--- src/rtl/reg_arbiter_seq.sv ---
// Two-requester arbiter that sequences operations onto a shared 16-bit register.
// Optional REG_ARB_ROUND_ROBIN_EN selects round-robin arbitration instead of fixed priority.
//
// state | meaning
// IDLE  | waiting for a request; outputs quiet
// RUN   | driving the register (RegE=1) for the latched repeat count
// ACK   | one-cycle completion pulse to the owner
module reg_arbiter_seq (
  input  logic        Clock,
  input  logic        Reset,
  input  logic        Req0,
  input  logic        Req1,
  input  logic [1:0]  Op0,
  input  logic [1:0]  Op1,
  input  logic [15:0] Data0,
  input  logic [15:0] Data1,
  input  logic [3:0]  Cnt0,
  input  logic [3:0]  Cnt1,
  output logic        RegE,
  output logic [1:0]  RegFunSel,
  output logic [15:0] RegI,
  output logic        Ack0,
  output logic        Ack1,
  output logic        Busy,
  output logic        Owner
);

  typedef enum logic [1:0] {IDLE, RUN, ACK} state_t;

  state_t      state, state_nxt;
  logic [3:0]  cnt, cnt_nxt;
  logic [1:0]  op_q, op_nxt;
  logic [15:0] data_q, data_nxt;
  logic        owner_q, owner_nxt;
  logic        pick1;
  logic [1:0]  win_op;
  logic [3:0]  win_cnt;

  // On a conflict, requester 1 wins only when round robin says it is its turn.
`ifdef REG_ARB_ROUND_ROBIN_EN
  assign pick1 = Req1 & (~Req0 | ~owner_q);
`else
  assign pick1 = Req1 & ~Req0;
`endif

  assign win_op  = pick1 ? Op1 : Op0;
  assign win_cnt = pick1 ? Cnt1 : Cnt0;

  always_ff @(posedge Clock) begin
    if (!Reset) begin
      state   <= IDLE;
      cnt     <= 4'd0;
      op_q    <= 2'b00;
      data_q  <= 16'h0000;
      owner_q <= 1'b1;
    end else begin
      state   <= state_nxt;
      cnt     <= cnt_nxt;
      op_q    <= op_nxt;
      data_q  <= data_nxt;
      owner_q <= owner_nxt;
    end
  end

  always_comb begin
    state_nxt = state;
    cnt_nxt   = cnt;
    op_nxt    = op_q;
    data_nxt  = data_q;
    owner_nxt = owner_q;
    RegE      = 1'b0;
    RegFunSel = 2'b00;
    RegI      = 16'h0000;
    Ack0      = 1'b0;
    Ack1      = 1'b0;
    Busy      = (state != IDLE);
    case (state)
      IDLE: begin
        if (Req0 | Req1) begin
          owner_nxt = pick1;
          op_nxt    = win_op;
          data_nxt  = pick1 ? Data1 : Data0;
          // Load and clear take one cycle; a repeat count of zero still runs once.
          if (win_op[1] || win_cnt == 4'd0)
            cnt_nxt = 4'd1;
          else
            cnt_nxt = win_cnt;
          state_nxt = RUN;
        end
      end
      RUN: begin
        RegE      = 1'b1;
        RegFunSel = op_q;
        RegI      = data_q;
        if (cnt <= 4'd1) begin
          cnt_nxt   = 4'd0;
          state_nxt = ACK;
        end else begin
          cnt_nxt = cnt - 4'd1;
        end
      end
      ACK: begin
        Ack0      = ~owner_q;
        Ack1      = owner_q;
        state_nxt = IDLE;
      end
      default: state_nxt = IDLE;
    endcase
  end

  assign Owner = owner_q;

endmodule

--- config.mk ---
export PLATFORM = ihp-sg13g2
export DESIGN_NAME = reg_arbiter_seq
export DESIGN_NICKNAME = d
export VERILOG_FILES = /design/src/rtl/reg_arbiter_seq.sv
export SDC_FILE = /design/constraint.sdc
export NUM_CORES = 1
export LEC_CHECK = 0
export ABC_AREA = 1
export BUFFER_PORTS_ARGS = -buffer_cell sg13g2_buf_1
export CAP_MARGIN = 40
export CORE_MARGIN = 20
export CORE_UTILIZATION = 45
export CTS_CLUSTER_SIZE = 6
export DETAILED_ROUTE_END_ITERATION = 10
export GPL_TIMING_DRIVEN = 0
export PLACE_DENSITY = 0.78
export SLEW_MARGIN = 20
export SYNTH_ARGS = -nofsm -noshare
export SYNTH_HDL_FRONTEND = slang
export SYNTH_SLANG_ARGS = --single-unit
--- constraint.sdc ---
create_clock -name Clock -period 0.8 [get_ports Clock]
set_input_delay 0 -clock Clock [delete_from_list [all_inputs] [get_ports Clock]]
set_output_delay 0 -clock Clock [all_outputs]
set_load 0.02 [all_outputs]
* After elaboration in Yosys (flattened, before gate mapping)
Index checks and enable logic that the tools add are counted.
Widths: inputs -> output; s select.
** Word-level totals
- Output and inout bits :: 23
- Word-level logic and storage cells :: 38
- Flip-flop bits (word level) :: 25
** Cells by class
- Equality and inequality tests :: 4
- Magnitude comparators :: 1
- Add/subtract/negate cells :: 1
- Mux-type cells :: 15
- Bitwise logic cells :: 4
- Reduce and logical (&&, ||, !) cells :: 8
** Operators by type and width (count)
- $mux 16 :: 2
- $mux 4 :: 4
- $mux 2 :: 4
- $pmux 4 s2 :: 1
- $reduce_and 2->1 :: 3
- $le 4x1->1 const B :: 1
- $logic_not 4->1 :: 1
- $ne 2x2->1 const B :: 2
- $pmux 2 s2 :: 1
- $reduce_bool 2->1 :: 2
- $sub 4x1->4 const B :: 1
- $mux 1 :: 3
- $eq 2x1->1 const B :: 1
- $eq 2x2->1 const B :: 1
- $logic_not 2->1 :: 1
- $not 1->1 :: 2
- $and 1x1->1 :: 1
- $logic_or 1x1->1 :: 1
- $or 1x1->1 :: 1

* Depth between registers and ports, before layout
Gate-level depths: netlist of the first run.
- Depth after elaboration :: 8
- Gate-level depth with buffers :: 9

* Worst setup path before layout of the first run
No wires, ideal clock.
- Path kind :: flip-flop to flip-flop
- Start point :: reg state[0]
- End point :: reg cnt[1]
- Stages on the path, launching flop included :: 9
- Setup time :: 0.124 ns
- Slack :: -0.066 ns
- Arrival time :: 0.743 ns
- Clock period less this slack :: 0.866 ns
- Cell sequence :: dfrbpq_1 inv_2 nor2_2 inv_2 a21oi_1 inv_1 a21oi_1 nor2_1 a21oi_1
** On the way
- Word-level cells in the longest chain between the ends :: 3
** RTL lines
- start, declared :: line 30 : state_t state, state_nxt;
- start signal, assigned :: line 57 : state <= state_nxt;
- $eq 2x1->1 or $logic_not 2->1 (tied branches) :: line 77 : case (state)
- $reduce_bool 2->1 (no source line) or $ne 2x2->1 (tied branches)
- $reduce_and 2->1 (no source line)
- end signal, assigned :: line 58 : cnt <= cnt_nxt;
- end, declared :: line 31 : logic [3:0] cnt, cnt_nxt;
Several ways; a longest one is shown, not always the timed one.
A chain may end at the register's enable or synchronous reset.

* Worst setup path after layout of the first run
- Start point :: reg state[0]
- End point :: reg cnt[0]
The elaborated chain is that of the path after synthesis.

==> results.py, run 1 <==
metrics = {
    "final_layout": {
        "seq_area_sq_um": 1230,
        "fillers": 246,
        "nets": 407,
        "final_area_sq_um": 4590,
        "final_common_cell": "buf_1",
        "mostFrequentLayoutCells": "75 x buf_1, 35 x nand2b_1, 28 x buf_2, 25 x tiehi, 23 x dfrbpq_1",
        "syn_to_final_growth_pct": 61.6,
        "drive_above_1_share_pct": 30.6,
        "multi_input_area_sq_um": 1550,
        "diodes": 0,
    },
    "place": {
        "io_buffers": 70,
        "placed_cell_area_sq_um": 3620,
        "post-place-ws_ns": -0.394,
        "routabilityCongestion": 0.526,
        "post-dp-hpwl_mm": 5.80,
    },
    "power": {
        "irDropWorstVdd_v": 0.0129,
        "power_mw": 3.71,
        "p_per_area_nw_per_um2": 809,
        "p_leak_nw": 130,
    },
    "timing": {
        "hold_violations": 0,
        "fin_worst_skew_ns": 0.00410,
        "fin_setup_tns_ns": -4.83,
        "drv_fanout": 0,
        "period_needed_ns": 0.970,
        "worst_slew_pin_slew_ns": 0.252,
        "maxSlewHeadroom_pct": 89.9,
        "max_freq_ghz": 1.03,
        "finalCritPeriodShare_pct": 121,
        "final_max_slew_viol_count": 0,
        "rsz0062_at_grt": "true",
        "setup_viol": 45,
        "finalWorstSetupSlack_ns": -0.170,
    },
    "synthesis": {
        "synth_area_leaders": "dfrbpq_1 43%, nand2b_1 11%, a21oi_1 8.6%, nand2_1 7.2%, nand3_1 6.4%",
        "syn_inst": 211,
        "ys_ff_latch": 25,
        "synthDistinctLibCells": 23,
        "syn_area_sq_um": 2840,
        "ys_warn_count": 1,
        "synth_area_per_cell_sq_um": 13.4,
        "synth_top_cell_area_share_pct": 43.2,
        "synth-seq-area-share_pct": 43.2,
        "netlist.top_cell.by_area": "dfrbpq_1",
    },
    "setup_path": {
        "cp_data_required_time_ns": 0.88,
        "cp_max_fo": 4,
        "path_common_cell": "a21oi_2",
        "cp_top_family": "buffers and inverters",
        "end_kind": "register",
        "startpoint_type": "register",
        "path_depth": 8,
        "worst_path_largest_cell_delay_ns": 0.23,
        "path_buf_inv": 4,
        "crit_type": "register to register",
        "cp.arrival_ns": 1.05,
        "crit_chain": "inv_4 > nor2_2 > inv_4 > buf_8 > a21oi_2 > buf_1 > a21oi_2 > a21oi_2",
        "reg2regPathDepth": 8,
        "worst_path_max_delay_cell": "dfrbpq_2",
    },
    "clock_network": {
        "hold_buffers": 0,
        "cts_buffers": 5,
        "cts-root-buf": "buf_4",
        "clk_pin_slew_ns": 0.05,
        "h-tree-depth": 2,
        "tritoncts": "done",
        "cts_buffer_depth": 2,
        "clkLatencyLatePin_ns": 0.20,
        "cts_sinks": 25,
    },
    "die": {
        "die_area_sq_um": 14300,
        "taps": 0,
        "rows": 20,
        "die_w_um": 119,
        "coreArea_sq_um": 5990,
        "start_util_pct": 47.4,
        "dieHeight_um": 119,
        "num_io_pins": 71,
    },
    "routing": {
        "wl_per_cell_um": 24.4,
        "ant_nets": 0,
        "drc": 0,
        "routed_wl_mm": 8.77,
        "dr.pass1.iters": 4,
        "routed_via_density": 5.30,
        "vias": 1907,
        "dr.first_iter.drc_count": 132,
    },
    "flow_run": {
        "max_cap_violations": 0,
    },
    "status": {
        "violations": "negative setup slack",
        "status": "complete, but fails checks",
    },
    "global_route": {
        "grt_max_degree": 9,
        "antenna_found_initial": 0,
        "gr-usage-all-layers_pct": 7.99,
        "grt_overflow": 0,
        "grt_pass1_wl_mm": 12.3,
        "first_global_vias": 1809,
    },
    "hold_path": {
        "hp-class": "input port to register",
        "hold_depth": 3,
    },
}
-- synth_stat cells (all sizes together) --
cell type   n
buf        10
and2        1
dfrbpq     25
tiehi       1
nand2      30
nand3b      1
nor2b      19
inv        17
o21ai      10
nor2       10
nand3      20
a21oi      28
nand2b     35
nor3        3
nand4       1
-- registers in the layout, summed over array words and instances, names as in the netlist --
| register | count |
|---|---|
| state | 2 |
| Owner | 1 |
| cnt | 4 |
| data_q | 16 |
| op_q | 2 |
-- per-stage QoR --
stage / util, % / hold WS (ns) / instances
finish: 76.6 / 0.0214 / 360
global placement: 58.9 / 0.231 / 305
global route: 76.6 / 0.0202 / 360
detailed placement: 60.4 / 0.222 / 317
floorplan: - / 0.0871 / 235
CTS: 71.3 / 0.0154 / 351
-- worst min-delay path, stage by stage --
cell,delay [ns]
buf_1,0.10
o21ai_1,0.06
a21oi_1,0.03
-- report_power, final --
part | internal [mW] | switching [mW]
sequential | 1.87 | 0.0683
clock | 0.243 | 0.292
combinational | 0.674 | 0.566
-- path summary, 6_finish.rpt --
check | startpoint | to | slack [ns]
max | state[0]$_SDFFE_PN0P_ | cnt[0]$_SDFFE_PN0P_ | -0.17
max reg2reg | state[0]$_SDFFE_PN0P_ | cnt[0]$_SDFFE_PN0P_ | -0.17
min reg2reg | data_q[13]$_SDFFE_PN0P_ | data_q[13]$_SDFFE_PN0P_ | 0.31
min | Reset | op_q[1]$_SDFFE_PN0P_ | 0.02
-- routing by layer --
layer	track usage, %	vias to the layer above	part of all wire, %	wire [um]
Metal5	0	-	0.011	1
Metal3	9.97	108	35	3040
Metal1	-	969	-	-
Metal2	23.3	828	57	5040
Metal4	0.576	2	7.9	692
-- area by class of cell --
class / count / share of cell area, %
Timing Repair Buffer: 117 / 27.0
Clock inverter: 3 / 0.356
Clock buffer: 5 / 1.58
Sequential cell: 25 / 26.8
Tie cell: 25 / 3.96
Inverter: 17 / 2.65
Buffer: 10 / 3.88
Multi-Input combinational cell: 158 / 33.8
-- repair_timing --
action / 4_1_cts / 5_1_grt
pin swaps: 30 / 18
resized for setup: 73 / 41
endpoints found under the setup margin: 43 / 47
hold endpoints to repair: 0 / 0
cloned: 0 / 0
setup buffers: 29 / 17
-- logic make-up after synthesis --
kind of cell / synth area share [%]
flip-flops: 43.2
other: 0.256
AND/OR/NAND/NOR: 36.6
AO/OA/AOI/OAI: 12.3
buffers and inverters: 7.61
No activity file was read; power rests on OpenSTA's default activity.
==> run 2, diff against run 1 <==
- BUFFER_PORTS_ARGS: -buffer_cell sg13g2_buf_1 -> -buffer_cell sg13g2_buf_2
- CORE_UTILIZATION: 45 -> 40
- PLACE_DENSITY: 0.78 -> 0.7
==> run 2 against run 1 <==
Net effect:
- the flow still finishes with violations (negative setup slack)
- die area is 8.2% higher
- via count shrank 11%
- final cell count decreased by 2.2%
- maximum frequency rose by 2.1%
- global-route usage is 1.1 points lower
- clock-buffer cell count did not move
- final area is 0.67% higher
- core utilization down 7.4 points
- flip-flop and latch count stayed put
- wire length decreased by 9.9%
- critical endpoint is now data_q[8]$_SDFFE_PN0P_
- largest cell class unchanged
- highest routed layer is now Metal4
==> results.py, run 2 (synthesis gave the netlist of run 1 again) <==
metrics = {
    "status": {
        "status": "complete, but fails checks",
        "violations": "negative setup slack",
    },
    "hold_path": {
        "hp-class": "input port to register",
    },
    "final_layout": {
        "drive_above_1_share_pct": 42.6,
        "reg.largest.list": "data_q: 16 flops, cnt: 4 flops",
        "mostFrequentLayoutCells": "71 x buf_2, 35 x nand2b_1, 25 x tiehi, 23 x dfrbpq_1, 23 x buf_1",
        "nets": 399,
        "largest_reg_flops": 16,
        "diodes": 0,
        "final_common_cell": "buf_2",
        "syn_to_final_growth_pct": 62.7,
        "regMostFlops": "data_q",
    },
    "setup_path": {
        "path_buf_inv": 3,
        "crit_chain": "nor2_2 > inv_2 > nor2_2 > buf_2 > buf_8 > nand3_1 > a21oi_2",
        "startpoint_type": "register",
        "cp_data_required_time_ns": 0.87,
        "end_kind": "register",
        "cp.arrival_ns": 1.02,
        "worst_path_largest_cell_delay_ns": 0.21,
        "path_common_cell": "nor2_2",
        "cp_max_fo": 8,
        "worst_path_max_delay_cell": "dfrbpq_2",
        "crit_type": "register to register",
        "cp_top_family": "simple AND/OR/NAND/NOR gates",
    },
    "routing": {
        "wl_per_cell_um": 22.5,
        "dr.pass1.iters": 4,
        "routed_via_density": 4.85,
        "vias": 1706,
        "ant_nets": 0,
        "routed_wl_mm": 7.91,
        "drc": 0,
        "dr.first_iter.drc_count": 86,
    },
    "timing": {
        "final_max_slew_viol_count": 0,
        "setup_viol": 43,
        "hold_violations": 0,
        "rsz0062_at_grt": "true",
        "worst_slew_pin_slew_ns": 0.199,
        "maxSlewHeadroom_pct": 92.1,
        "max_freq_ghz": 1.05,
        "fin_worst_skew_ns": 0.00180,
        "period_needed_ns": 0.950,
        "finalCritPeriodShare_pct": 119,
        "finalWorstSetupSlack_ns": -0.150,
        "hold_slack_ns": 0.0102,
        "drv_fanout": 0,
    },
    "clock_network": {
        "hold_buffers": 0,
        "tritoncts": "done",
        "clk_pin_slew_ns": 0.05,
        "h-tree-depth": 2,
        "cts_buffers": 5,
        "cts_sinks": 25,
        "cts-root-buf": "buf_4",
        "clkLatencyLatePin_ns": 0.19,
        "cts_buffer_depth": 2,
    },
    "place": {
        "io_buffers": 70,
        "routabilityCongestion": 0.513,
        "post-place-ws_ns": -0.408,
        "post-dp-hpwl_mm": 5.99,
    },
    "global_route": {
        "antenna_found_initial": 0,
        "grt_max_degree": 9,
        "first_global_vias": 1712,
        "grt_overflow": 0,
        "gr-usage-all-layers_pct": 6.86,
        "grt_pass1_wl_mm": 11.8,
    },
    "power": {
        "p_per_area_nw_per_um2": 796,
        "p_leak_nw": 165,
        "irDropWorstVdd_v": 0.00633,
    },
    "flow_run": {
        "max_cap_violations": 0,
    },
    "die": {
        "coreArea_sq_um": 6670,
        "rows": 21,
        "taps": 0,
        "die_area_sq_um": 15400,
        "dieHeight_um": 124,
        "start_util_pct": 42.6,
        "die_w_um": 124,
        "num_io_pins": 71,
    },
}
[run 2: cell count changes in the layout (fill, tap and decap cells not counted), sizes merged]
cell  delta
buf      -8
[run 2: final timing paths]
check / cells past startpoint / startpoint / endpoint / slack, ns
worst max-delay path: 7 / state[0]$_SDFFE_PN0P_ / data_q[8]$_SDFFE_PN0P_ / -0.15
worst max register to register: 7 / state[0]$_SDFFE_PN0P_ / data_q[8]$_SDFFE_PN0P_ / -0.15
worst min register to register: 2 / data_q[10]$_SDFFE_PN0P_ / data_q[10]$_SDFFE_PN0P_ / 0.30
worst min-delay path: 3 / Reset / op_q[1]$_SDFFE_PN0P_ / 0.01
[run 2: tightest hold or removal path, cell delays in order]
cell and delay (ns):
buf_2 0.09, o21ai_1 0.05, a21oi_1 0.03
[run 2: timing repair]
| action | 4_1_cts | 5_1_grt |
|---|---|---|
| resized for setup | 50 | 34 |
| setup buffers | 23 | 5 |
| pin swaps | 28 | 16 |
| hold endpoints to repair | 0 | 0 |
| endpoints found under the setup margin | 42 | 43 |
[run 2: metrics by stage]
stage / power (mW) / area (sq um) / utilization, % / TNS, ns / instances
CTS: 3.51 / 4330 / 65.0 / -3.54 / 347
finish: 3.67 / 4620 / 69.3 / -4.14 / 352
floorplan: 2.39 / 3020 / - / -0.0153 / 235
detailed placement: 2.68 / 3740 / 56.1 / -7.53 / 317
global placement: 2.63 / 3660 / 54.8 / -2.23 / 305
global route: 3.84 / 4620 / 69.3 / -7.04 / 352
[run 2: layer usage]
metal | wire length (um) | track usage [%]
Metal5 | 0 | 0
Metal3 | 2950 | 9.34
Metal4 | 76 | 0
Metal2 | 4880 | 19.4
[run 2: layout make-up]
cell class	instances	area, sq um
fillers	346	2050
repair buffers	109	1280
multi-input cells	158	1540
tie cells	25	181
inverters	17	116
clock buffers	5	72.6
plain buffers	10	178
clock inverters	3	16.3
flip-flops and latches	25	1230
[run 2: power by group]
group | switching (mW) | internal, mW
Clock | 0.277 | 0.242
Sequential | 0.0625 | 1.87
Combinational | 0.533 | 0.689
